**src/rtl/movement_pkg.sv**
```systemverilog
// Shared encodings between the search commander and the movement controller.
package movement_pkg;

  localparam logic [1:0] CMD_STOP   = 2'b00;
  localparam logic [1:0] CMD_FWD    = 2'b01;
  localparam logic [1:0] CMD_BWD    = 2'b10;
  localparam logic [1:0] CMD_ORIENT = 2'b11;

  localparam logic [1:0] TURN_LEFT  = 2'b00;
  localparam logic [1:0] TURN_RIGHT = 2'b01;

  localparam logic [9:0] FULL_CIRCLE = 10'd360;
  localparam logic [9:0] HALF_CIRCLE = 10'd180;

  typedef enum logic [2:0] {
    ST_IDLE,
    ST_SEARCH_REQ,
    ST_SCAN,
    ST_ORIENT_REQ,
    ST_ORIENT_WAIT,
    ST_REPORT
  } search_state_t;

endpackage

```
**src/rtl/heading_score_tracker.sv**
```systemverilog
// Pause-window edge detect, window heading generation and running argmax of
// the detection score. The *_nxt outputs expose this cycle's update early.
module heading_score_tracker
  import movement_pkg::*;
#(
  parameter int NUM_HEADINGS = 8,
  parameter int HEADING_STEP = 45,
  parameter int SCORE_W      = 8
) (
  input  logic               clk,
  input  logic               reset,
  input  logic               i_clear,
  input  logic               i_en,
  input  logic               i_flag_A,
  input  logic               i_score_valid,
  input  logic [SCORE_W-1:0] i_score,
  output logic               o_rise,
  output logic [SCORE_W-1:0] o_best_score_nxt,
  output logic [9:0]         o_best_heading_nxt,
  output logic [SCORE_W-1:0] o_best_score,
  output logic [9:0]         o_best_heading
);

  localparam int IDX_W = $clog2(NUM_HEADINGS + 1);

  logic               r_flag_d;
  logic               r_in_win;
  logic [IDX_W-1:0]   r_win_idx;
  logic [9:0]         r_heading;
  logic [9:0]         r_best_heading;
  logic [SCORE_W-1:0] r_best_score;

  logic       w_accept;
  logic       w_in_win;
  logic       w_upd;
  logic [9:0] w_head_inc;
  logic [9:0] w_head_new;
  logic [9:0] w_cur_head;

  assign o_rise     = i_flag_A & ~r_flag_d;
  assign w_accept   = i_en & o_rise & (r_win_idx < IDX_W'(NUM_HEADINGS));
  assign w_head_inc = r_heading + 10'(HEADING_STEP);
  assign w_head_new = (w_head_inc >= FULL_CIRCLE) ? w_head_inc - FULL_CIRCLE : w_head_inc;
  // A score arriving with the rising edge belongs to the window it opens.
  assign w_cur_head = w_accept ? w_head_new : r_heading;
  assign w_in_win   = i_flag_A & (w_accept | r_in_win);
  assign w_upd      = i_en & i_score_valid & w_in_win & (i_score > r_best_score);

  assign o_best_score_nxt   = w_upd ? i_score : r_best_score;
  assign o_best_heading_nxt = w_upd ? w_cur_head : r_best_heading;
  assign o_best_score       = r_best_score;
  assign o_best_heading     = r_best_heading;

  always_ff @(posedge clk or posedge reset) begin
    if (reset) begin
      r_flag_d       <= 1'b0;
      r_in_win       <= 1'b0;
      r_win_idx      <= '0;
      r_heading      <= '0;
      r_best_heading <= '0;
      r_best_score   <= '0;
    end else begin
      r_flag_d <= i_flag_A;
      if (i_clear) begin
        r_in_win       <= 1'b0;
        r_win_idx      <= '0;
        r_heading      <= '0;
        r_best_heading <= '0;
        r_best_score   <= '0;
      end else if (i_en) begin
        r_win_idx      <= r_win_idx + IDX_W'(w_accept);
        r_heading      <= w_cur_head;
        r_in_win       <= w_in_win;
        r_best_heading <= o_best_heading_nxt;
        r_best_score   <= o_best_score_nxt;
      end else begin
        r_in_win <= 1'b0;
      end
    end
  end

endmodule

```
**src/rtl/search_commander.sv**
```systemverilog
// Sweep / orient / report sequencer for the person search.
// SEARCH_WATCHDOG_EN compiles in the no-progress watchdog and error path.
module search_commander
  import movement_pkg::*;
#(
  parameter int NUM_HEADINGS   = 8,
  parameter int HEADING_STEP   = 45,
  parameter int SCORE_W        = 8,
  parameter int SCORE_THRESH   = 64,
  parameter int TIMEOUT_CYCLES = 50_000_000
) (
  input  logic               clk,
  input  logic               reset,
  input  logic               start,
  input  logic               score_valid,
  input  logic [SCORE_W-1:0] person_score,
  input  logic               flag_A,
  input  logic               finish_flag_B,
  input  logic               done,
  output logic               find_person_cmd,
  output logic [1:0]         cmd,
  output logic [9:0]         orientation_cmd,
  output logic [1:0]         turn_dir,
  output logic               busy,
  output logic               result_valid,
  output logic               found,
  output logic [9:0]         best_heading,
  output logic [SCORE_W-1:0] best_score,
  output logic               error
);

  search_state_t r_state, w_state_nxt;

  logic       r_find, r_busy, r_rv, r_found;
  logic [1:0] r_cmd, r_turn;
  logic [9:0] r_orient;

  logic       w_find_nxt, w_rv_nxt, w_found_nxt;
  logic [1:0] w_cmd_nxt, w_turn_nxt;
  logic [9:0] w_orient_nxt;

  logic               w_clear;
  logic               w_wd_expire;
  logic [SCORE_W-1:0] w_score_nxt;
  logic [9:0]         w_head_nxt;

`ifdef SEARCH_WATCHDOG_EN
  logic w_rise;
`endif

  assign w_clear = (r_state == ST_IDLE) && start;

  heading_score_tracker #(
    .NUM_HEADINGS (NUM_HEADINGS),
    .HEADING_STEP (HEADING_STEP),
    .SCORE_W      (SCORE_W)
  ) u_tracker (
    .clk                (clk),
    .reset              (reset),
    .i_clear            (w_clear),
    .i_en               (r_state == ST_SCAN),
    .i_flag_A           (flag_A),
    .i_score_valid      (score_valid),
    .i_score            (person_score),
`ifdef SEARCH_WATCHDOG_EN
    .o_rise             (w_rise),
`else
    .o_rise             (),
`endif
    .o_best_score_nxt   (w_score_nxt),
    .o_best_heading_nxt (w_head_nxt),
    .o_best_score       (best_score),
    .o_best_heading     (best_heading)
  );

  always_ff @(posedge clk or posedge reset) begin
    if (reset) r_state <= ST_IDLE;
    else       r_state <= w_state_nxt;
  end

  always_comb begin
    w_state_nxt  = r_state;
    w_find_nxt   = 1'b0;
    w_rv_nxt     = 1'b0;
    w_cmd_nxt    = CMD_STOP;
    w_orient_nxt = r_orient;
    w_turn_nxt   = r_turn;
    w_found_nxt  = r_found;
    case (r_state)
      ST_IDLE: if (start) begin
        w_state_nxt = ST_SEARCH_REQ;
        w_find_nxt  = 1'b1;
        w_found_nxt = 1'b0;
      end
      ST_SEARCH_REQ: w_state_nxt = ST_SCAN;
      ST_SCAN: begin
        // Completion outranks the watchdog; the threshold sees this cycle's score.
        if (finish_flag_B || done) begin
          if (w_score_nxt >= SCORE_W'(SCORE_THRESH)) begin
            w_state_nxt  = ST_ORIENT_REQ;
            w_found_nxt  = 1'b1;
            w_cmd_nxt    = CMD_ORIENT;
            w_orient_nxt = w_head_nxt;
            w_turn_nxt   = (w_head_nxt <= HALF_CIRCLE) ? TURN_LEFT : TURN_RIGHT;
          end else begin
            w_state_nxt = ST_REPORT;
            w_rv_nxt    = 1'b1;
          end
        end else if (w_wd_expire) begin
          w_state_nxt = ST_REPORT;
          w_rv_nxt    = 1'b1;
          w_found_nxt = 1'b0;
        end
      end
      ST_ORIENT_REQ: w_state_nxt = ST_ORIENT_WAIT;
      ST_ORIENT_WAIT: begin
        if (done) begin
          w_state_nxt = ST_REPORT;
          w_rv_nxt    = 1'b1;
        end else if (w_wd_expire) begin
          w_state_nxt = ST_REPORT;
          w_rv_nxt    = 1'b1;
          w_found_nxt = 1'b0;
        end
      end
      ST_REPORT: w_state_nxt = ST_IDLE;
      default:   w_state_nxt = ST_IDLE;
    endcase
  end

  always_ff @(posedge clk or posedge reset) begin
    if (reset) begin
      r_find   <= 1'b0;
      r_busy   <= 1'b0;
      r_rv     <= 1'b0;
      r_found  <= 1'b0;
      r_cmd    <= CMD_STOP;
      r_turn   <= TURN_LEFT;
      r_orient <= '0;
    end else begin
      r_find   <= w_find_nxt;
      r_busy   <= (w_state_nxt != ST_IDLE);
      r_rv     <= w_rv_nxt;
      r_found  <= w_found_nxt;
      r_cmd    <= w_cmd_nxt;
      r_turn   <= w_turn_nxt;
      r_orient <= w_orient_nxt;
    end
  end

`ifdef SEARCH_WATCHDOG_EN
  localparam int WD_W = $clog2(TIMEOUT_CYCLES + 1);

  logic [WD_W-1:0] r_wd;
  logic            r_error;
  logic            w_wd_run;
  logic            w_cmpl;

  assign w_wd_run    = (r_state == ST_SCAN) || (r_state == ST_ORIENT_WAIT);
  assign w_cmpl      = ((r_state == ST_SCAN) && (finish_flag_B || done)) ||
                       ((r_state == ST_ORIENT_WAIT) && done);
  assign w_wd_expire = w_wd_run && !w_rise && (r_wd == WD_W'(TIMEOUT_CYCLES - 1));

  always_ff @(posedge clk or posedge reset) begin
    if (reset)                                r_wd <= '0;
    else if (w_state_nxt != r_state || w_rise) r_wd <= '0;
    else if (w_wd_run)                        r_wd <= r_wd + 1'b1;
  end

  always_ff @(posedge clk or posedge reset) begin
    if (reset)                      r_error <= 1'b0;
    else if (w_clear)               r_error <= 1'b0;
    else if (w_wd_expire && !w_cmpl) r_error <= 1'b1;
  end

  assign error = r_error;
`else
  assign w_wd_expire = 1'b0;
  assign error       = 1'b0;
`endif

  assign find_person_cmd = r_find;
  assign cmd             = r_cmd;
  assign orientation_cmd = r_orient;
  assign turn_dir        = r_turn;
  assign busy            = r_busy;
  assign result_valid    = r_rv;
  assign found           = r_found;

endmodule

```
**config.mk**
```make
export PLATFORM = asap7
export DESIGN_NAME = search_commander
export DESIGN_NICKNAME = d
export VERILOG_FILES = /design/src/rtl/movement_pkg.sv /design/src/rtl/heading_score_tracker.sv /design/src/rtl/search_commander.sv
export SDC_FILE = /design/constraint.sdc
export NUM_CORES = 1
export LEC_CHECK = 0
export BUFFER_PORTS_ARGS = -buffer_cell BUFx2_ASAP7_75t_R
export CAP_MARGIN = 20
export CELL_PAD_IN_SITES_DETAIL_PLACEMENT = 0
export CELL_PAD_IN_SITES_GLOBAL_PLACEMENT = 1
export CORE_AREA = 1 1 11.3 11.5
export CORNER = BC
export CTS_CLUSTER_DIAMETER = 50
export DETAILED_ROUTE_END_ITERATION = 8
export DIE_AREA = 0 0 12.3 12.5
export PLACE_DENSITY = 0.9
export SYNTH_ARGS = -nofsm -noshare
export SYNTH_HDL_FRONTEND = slang
export SYNTH_SLANG_ARGS = --single-unit
```
**constraint.sdc**
```tcl
# times in ps, capacitances in fF
create_clock -name clk -period 330 [get_ports clk]
set_input_delay 16.5 -clock clk [delete_from_list [all_inputs] [get_ports clk]]
set_output_delay 16.5 -clock clk [all_outputs]
set_load 5 [all_outputs]
```
==> results.json, run 1 <==
{
  "status": "finished with violations",
  "violations": "hold timing",
  "yosys_warnings": 1,
  "synth.area.top_cells": "DFFASRHQNx1 41%, OA21x2 5.9%, NAND2x1 4.1%, INVx1 4.0%, AO22x1 3.8%",
  "yosysSeqAreaShare": 0.412,
  "avgViaCountPerCell": 6.82,
  "clock_latency_ps": 45,
  "crit_required_ps": 362,
  "finalSetupViolations": 0,
  "end_kind": "flip-flop",
  "tritoncts": "done",
  "cts_buffers": 5,
  "pwr-share-seq": 0.363,
  "netlist_area_sq_um": 48.7,
  "start_util": 0.463,
  "powerDensity_nw_per_um2": 17500,
  "clk_path_buf_depth": 2,
  "holdBufCountCts": 9,
  "clock_skew_ps": 5.49,
  "dpl.hpwl_um": 717,
  "hold_viol_final": 2,
  "grt_pass1_vias": 3254,
  "synth_top_area_cell": "DFFASRHQNx1",
  "synth_top_cell_area_share": 0.412,
  "h-tree-depth": 2,
  "max_cap_viol_count": 0,
  "switching_share": 0.440,
  "start_kind": "flip-flop",
  "io_buffer_count": 49,
  "combPwrFrac": 0.505,
  "worst-path-max-fanout": 13,
  "post-route-util": 0.539,
  "die_y_um": 12.5,
  "fin_nets": 461,
  "place.gp.congestion": 0.551,
  "n_fill_cell": 599,
  "slew_headroom": 0.534,
  "clockPowerShare": 0.132,
  "yosysMostFrequentCell": "DFFASRHQNx1",
  "synth_commonest_cells": "53 x DFFASRHQNx1, 45 x INVx1, 28 x OA21x2",
  "critPathBufInv": 1,
  "grt_max_degree": 31,
  "synthArstFlopShare": 1.00,
  "die_area_sq_um": 154,
  "worstPathArrival_ps": 326,
  "die_x_um": 12.3,
  "drc_errors": 0,
  "ant_nets": 0,
  "post_cts_resized": 0,
  "slew_violations": 0,
  "rsz0062_at_grt": "false",
  "wl_per_cell_um": 1.80,
  "clock_sinks": 53,
  "area_delta_synth_final_pct": 16.4,
  "drtPass1Iterations": 3,
  "fin_crit_ps": 294,
  "cp_slowest_stage_delay_ps": 69,
  "core_area_sq_um": 105,
  "power_leakage_uw": 0.0291,
  "clockRootBuffer": "BUFx2",
  "timing.final.crit_share": 0.891,
  "setup_tns_ps": 0,
  "synth_ff_type": "DFFASRHQNx1",
  "max-vdd-ir-drop_uv": 7820,
  "p_total_uw": 992,
  "slowest_stage": "DFFASRHQNx1",
  "syn-instance-count": 346,
  "first_iter_violations": 88,
  "path_clk_slew_ps": 38,
  "yosysUniqueCellTypes": 47,
  "grt_pass1_wl_mm": 1.51,
  "place_ws_ps": 44.0,
  "worstMarginPinSlew_ps": 149,
  "cts_setup_buffers": 0,
  "path_cells": "INVx3 > OR5x1 > OR2x4 > XOR2x2 > OA211x2 > AO21x1 > OA21x2 > AO221x2",
  "gr-total-overflow": 0,
  "internal_power_uw": 556,
  "p_sw_uw": 436,
  "dr_total_vias": 3566,
  "fmax_mhz": 3400,
  "drive_gt1_frac": 0.365,
  "rrSetupSlack_ps": 36,
  "rows": 38,
  "totalWireLength_um": 942,
  "worst_slack_ps": 36.0,
  "fin_hold_ws_ps": -1.06,
  "min_path_type": "primary input to async pin",
  "critPathKind": "flip-flop to flip-flop",
  "syn_avg_cell_area_sq_um": 0.141,
  "ys_seq_elements": 53,
  "io-pin-count": 52,
  "num_antenna_cells": 0,
  "grt_use_total": 0.0755,
  "cp_top_family": "simple AND/OR/NAND/NOR gates"
}
==> worst paths after layout <==
kind	cells past startpoint	startpoint	end
max	8	r_state[2]$_DFF_PP0_	turn_dir[0]$_DFFE_PP0P_
max reg2reg	8	r_state[2]$_DFF_PP0_	turn_dir[0]$_DFFE_PP0P_
min	2	reset	u_tracker.o_best_score[1]$_DFFE_PP0P_
min reg2reg	1	u_tracker.o_best_heading[5]$_DFFE_PP0P_	u_tracker.o_best_heading[5]$_DFFE_PP0P_
max in group asynchronous	3	reset	u_tracker.r_heading[9]$_DFFE_PP0P_
min in group clk	4	done	result_valid$_DFF_PP0_
==> per-stage QoR <==
stage | cells | instance area, sq um
finish | 523 | 56.7
global route | 523 | 56.7
CTS | 523 | 56.7
detailed placement | 506 | 55.1
global placement | 506 | 55.1
floorplan | 399 | 51.1
==> sequential cells by signal (all words and copies together) (netlist names), 3 cells and up <==
register,cells
u_tracker.r_heading,10
u_tracker.o_best_heading,10
u_tracker.o_best_score,8
r_state,3
orientation_cmd,10
u_tracker.r_win_idx,4
==> power groups by stage <==
stage / Clock (uW) / Sequential [uW] / Combinational, uW
2_1_floorplan: 0 / 334 / 456
3_3_place_gp: 0 / 364 / 496
3_5_place_dp: 0 / 366 / 499
4_1_cts: 132 / 360 / 503
5_1_grt: 137 / 366 / 522
6_report: 131 / 360 / 501
==> kinds of logic after synthesis <==
kind of cell | count (synthesis) | synth area share
AOI/OAI and AO/OA | 113 | 0.280
and+or+nand+nor | 97 | 0.185
buffers and inverters | 72 | 0.0909
DFF | 53 | 0.412
xor gates and xnor gates | 9 | 0.0302
other | 2 | 0.00179
==> layer usage <==
metal	track usage	wire length, um
M7	0	0
M6	0	0
M5	0.0171	28
M4	0.0241	100
M3	0.159	474
M2	0.167	338
==> cells in the final DEF, fill, tap and decap left out, types with 2 or more instances in the layout <==
| cell | synthesis | layout |
|---|---|---|
| OAI21x1 | 15 | 15 |
| OA21x2 | 28 | 28 |
| OA22x2 | 3 | 3 |
| XOR2x2 | 2 | 2 |
| OAI22x1 | 3 | 3 |
| AND3x1 | 13 | 13 |
| XNOR2x1 | 2 | 2 |
| DFFASRHQNx1 | 53 | 53 |
| AND2x2 | 15 | 15 |
| TIELOx1 | 1 | 2 |
| INVx2 | 2 | 2 |
| AO221x1 | 2 | 2 |
| OR3x4 | 2 | 2 |
| AO221x2 | 2 | 2 |
| TIEHIx1 | 1 | 53 |
| INVx1 | 45 | 45 |
| OR2x2 | 6 | 6 |
| NOR2x1 | 9 | 9 |
| OR3x1 | 16 | 16 |
| AOI211x1 | 2 | 2 |
| INVx3 | 2 | 3 |
| AOI21x1 | 4 | 4 |
| NAND2x1 | 23 | 23 |
| BUFx3 | 4 | 5 |
| AO22x1 | 14 | 14 |
| OR5x1 | 3 | 3 |
| AO32x1 | 2 | 2 |
| XNOR2x2 | 5 | 5 |
| AND5x1 | 3 | 3 |
| AO21x1 | 17 | 17 |
| OA211x2 | 14 | 14 |
| BUFx2 | 11 | 63 |
| AO211x2 | 3 | 3 |
==> cell type report <==
type / instances / area [sq um] / area share
multi-input cells: 219 / 24.1 / 0.425
flip-flops and latches: 53 / 20.1 / 0.354
repair buffers: 63 / 4.67 / 0.0822
tie cells: 55 / 2.41 / 0.0424
inverters: 49 / 2.23 / 0.0393
well taps: 76 / 2.22 / 0.0391
clock buffers: 6 / 0.598 / 0.0105
clock inverters: 2 / 0.394 / 0.00694
No activity file was read; power rests on OpenSTA's default activity.
==> run 2: changes to the inputs <==
--- a/config.mk
+++ b/config.mk
@@ -14,7 +14,7 @@
 export CTS_CLUSTER_DIAMETER = 50
 export DETAILED_ROUTE_END_ITERATION = 8
 export DIE_AREA = 0 0 12.3 12.5
-export PLACE_DENSITY = 0.9
+export PLACE_DENSITY_LB_ADDON = 0.1
 export SYNTH_ARGS = -nofsm -noshare
 export SYNTH_HDL_FRONTEND = slang
 export SYNTH_SLANG_ARGS = --single-unit
==> results.json, run 2 (synthesis results as in run 1) <==
{
  "start_kind": "flip-flop",
  "path_clk_slew_ps": 34,
  "first_iter_violations": 100,
  "mostFrequentLayoutCells": "65 x BUFx2, 53 x DFFASRHQNx1, 53 x TIEHIx1",
  "die_area_sq_um": 154,
  "final_common_cell": "BUFx2",
  "grt_pass1_wl_mm": 1.60,
  "power_leakage_uw": 0.0291,
  "place.gp.congestion": 0.538,
  "slowest_stage": "DFFASRHQNx1",
  "finalSetupViolations": 0,
  "slew_headroom": 0.597,
  "timing.final.crit_share": 0.891,
  "clock_skew_ps": 4.39,
  "crit_required_ps": 360,
  "worstMarginPinSlew_ps": 129,
  "h-tree-depth": 2,
  "placedInstanceArea_sq_um": 55.3,
  "max_cap_viol_count": 0,
  "clock_sinks": 53,
  "clockRootBuffer": "BUFx2",
  "status": "completed",
  "rows": 38,
  "gr-total-overflow": 0,
  "wl_per_cell_um": 1.88,
  "core_area_sq_um": 105,
  "clk_path_buf_depth": 2,
  "min_path_type": "primary input to async pin",
  "critPathKind": "flip-flop to flip-flop",
  "cp_slowest_stage_delay_ps": 68,
  "grt_pass1_vias": 3307,
  "die_y_um": 12.5,
  "drc_errors": 0,
  "io-pin-count": 52,
  "powerDensity_nw_per_um2": 17200,
  "clock_latency_ps": 44,
  "dpl.hpwl_um": 722,
  "slew_violations": 0,
  "fmax_mhz": 3400,
  "area_delta_synth_final_pct": 15.9,
  "end_kind": "flip-flop",
  "r2r-start": "r_state[2]$_DFF_PP0_",
  "worstPathArrival_ps": 324,
  "drtPass1Iterations": 3,
  "setup_tns_ps": 0,
  "ant_nets": 0,
  "fin_crit_ps": 294,
  "hold_viol_final": 0,
  "fin_nets": 463,
  "io_buffer_count": 49,
  "rrSetupSlack_ps": 36,
  "dr_total_vias": 3522,
  "totalWireLength_um": 986,
  "crit_path_start": "r_state[2]$_DFF_PP0_",
  "num_antenna_cells": 0,
  "die_x_um": 12.3,
  "tritoncts": "done",
  "grt_max_degree": 54,
  "start_util": 0.463,
  "worst-path-max-fanout": 13,
  "path_cells": "INVx3 > OR5x1 > OR2x4 > XOR2x2 > OA211x2 > AO21x1 > OA21x2 > AO221x2",
  "post_cts_resized": 0,
  "fin_hold_ws_ps": 4.08,
  "cts_buffers": 5,
  "fin_area_sq_um": 56.5,
  "critPathBufInv": 1,
  "rsz0062_at_grt": "false",
  "grt_use_total": 0.0807,
  "drive_gt1_frac": 0.367,
  "avgViaCountPerCell": 6.71,
  "max-vdd-ir-drop_uv": 8580,
  "cp_top_family": "simple AND/OR/NAND/NOR gates"
}
-- run 2: layer usage --
layer / GRT usage / wire length (um)
M2: 0.185 / 394
M3: 0.168 / 492
M4: 0.0199 / 68
M5: 0.0193 / 30
M6: 0 / 0
M7: 0 / 0
-- run 2: through the flow --
step | instances | total power [uW] | util | setup slack [ps]
2_1_floorplan | 399 | 790 | - | 70.7
3_3_place_gp | 508 | 868 | 0.525 | 46.4
3_5_place_dp | 508 | 870 | 0.525 | 43.5
4_1_cts | 524 | 979 | 0.536 | 38.0
5_1_grt | 525 | 1010 | 0.537 | 27.7
6_report | 525 | 973 | 0.537 | 36.1
-- run 2: final timing paths --
kind	end	cells past startpoint
worst max-delay path	turn_dir[0]$_DFFE_PP0P_	8
worst min-delay path	u_tracker.r_heading[3]$_DFFE_PP0P_	3
worst max register to register	turn_dir[0]$_DFFE_PP0P_	8
worst min register to register	u_tracker.o_best_heading[5]$_DFFE_PP0P_	1
max in group asynchronous	orientation_cmd[1]$_DFFE_PP0P_	3
min in group clk	result_valid$_DFF_PP0_	4
-- run 2: worst reg2reg max path, stage by stage (launching register included) --
cell and delay (ps):
DFFASRHQNx1 68, INVx3 14, OR5x1 63, OR2x4 41, XOR2x2 27, OA211x2 19, AO21x1 12, OA21x2 15
AO221x2 20
-- run 2: layout make-up --
class,instances,area (sq um)
multi-input cells,219,24.1
well taps,76,2.22
tie cells,55,2.41
flip-flops and latches,53,20.1
repair buffers,65,4.84
fillers,600,48.8
clock inverters,1,0.0875
inverters,49,2.23
clock buffers,7,0.510
-- run 2: repair_timing --
action,4_1_cts,5_1_grt
hold buffers,8,1
setup buffers,0,0
endpoints found under the hold margin,6,1
-- run 2: power by group --
group          internal, uW  switching, uW
Combinational           229            281
Sequential              282           72.6
Clock                  30.6           77.6
Total                   542            431
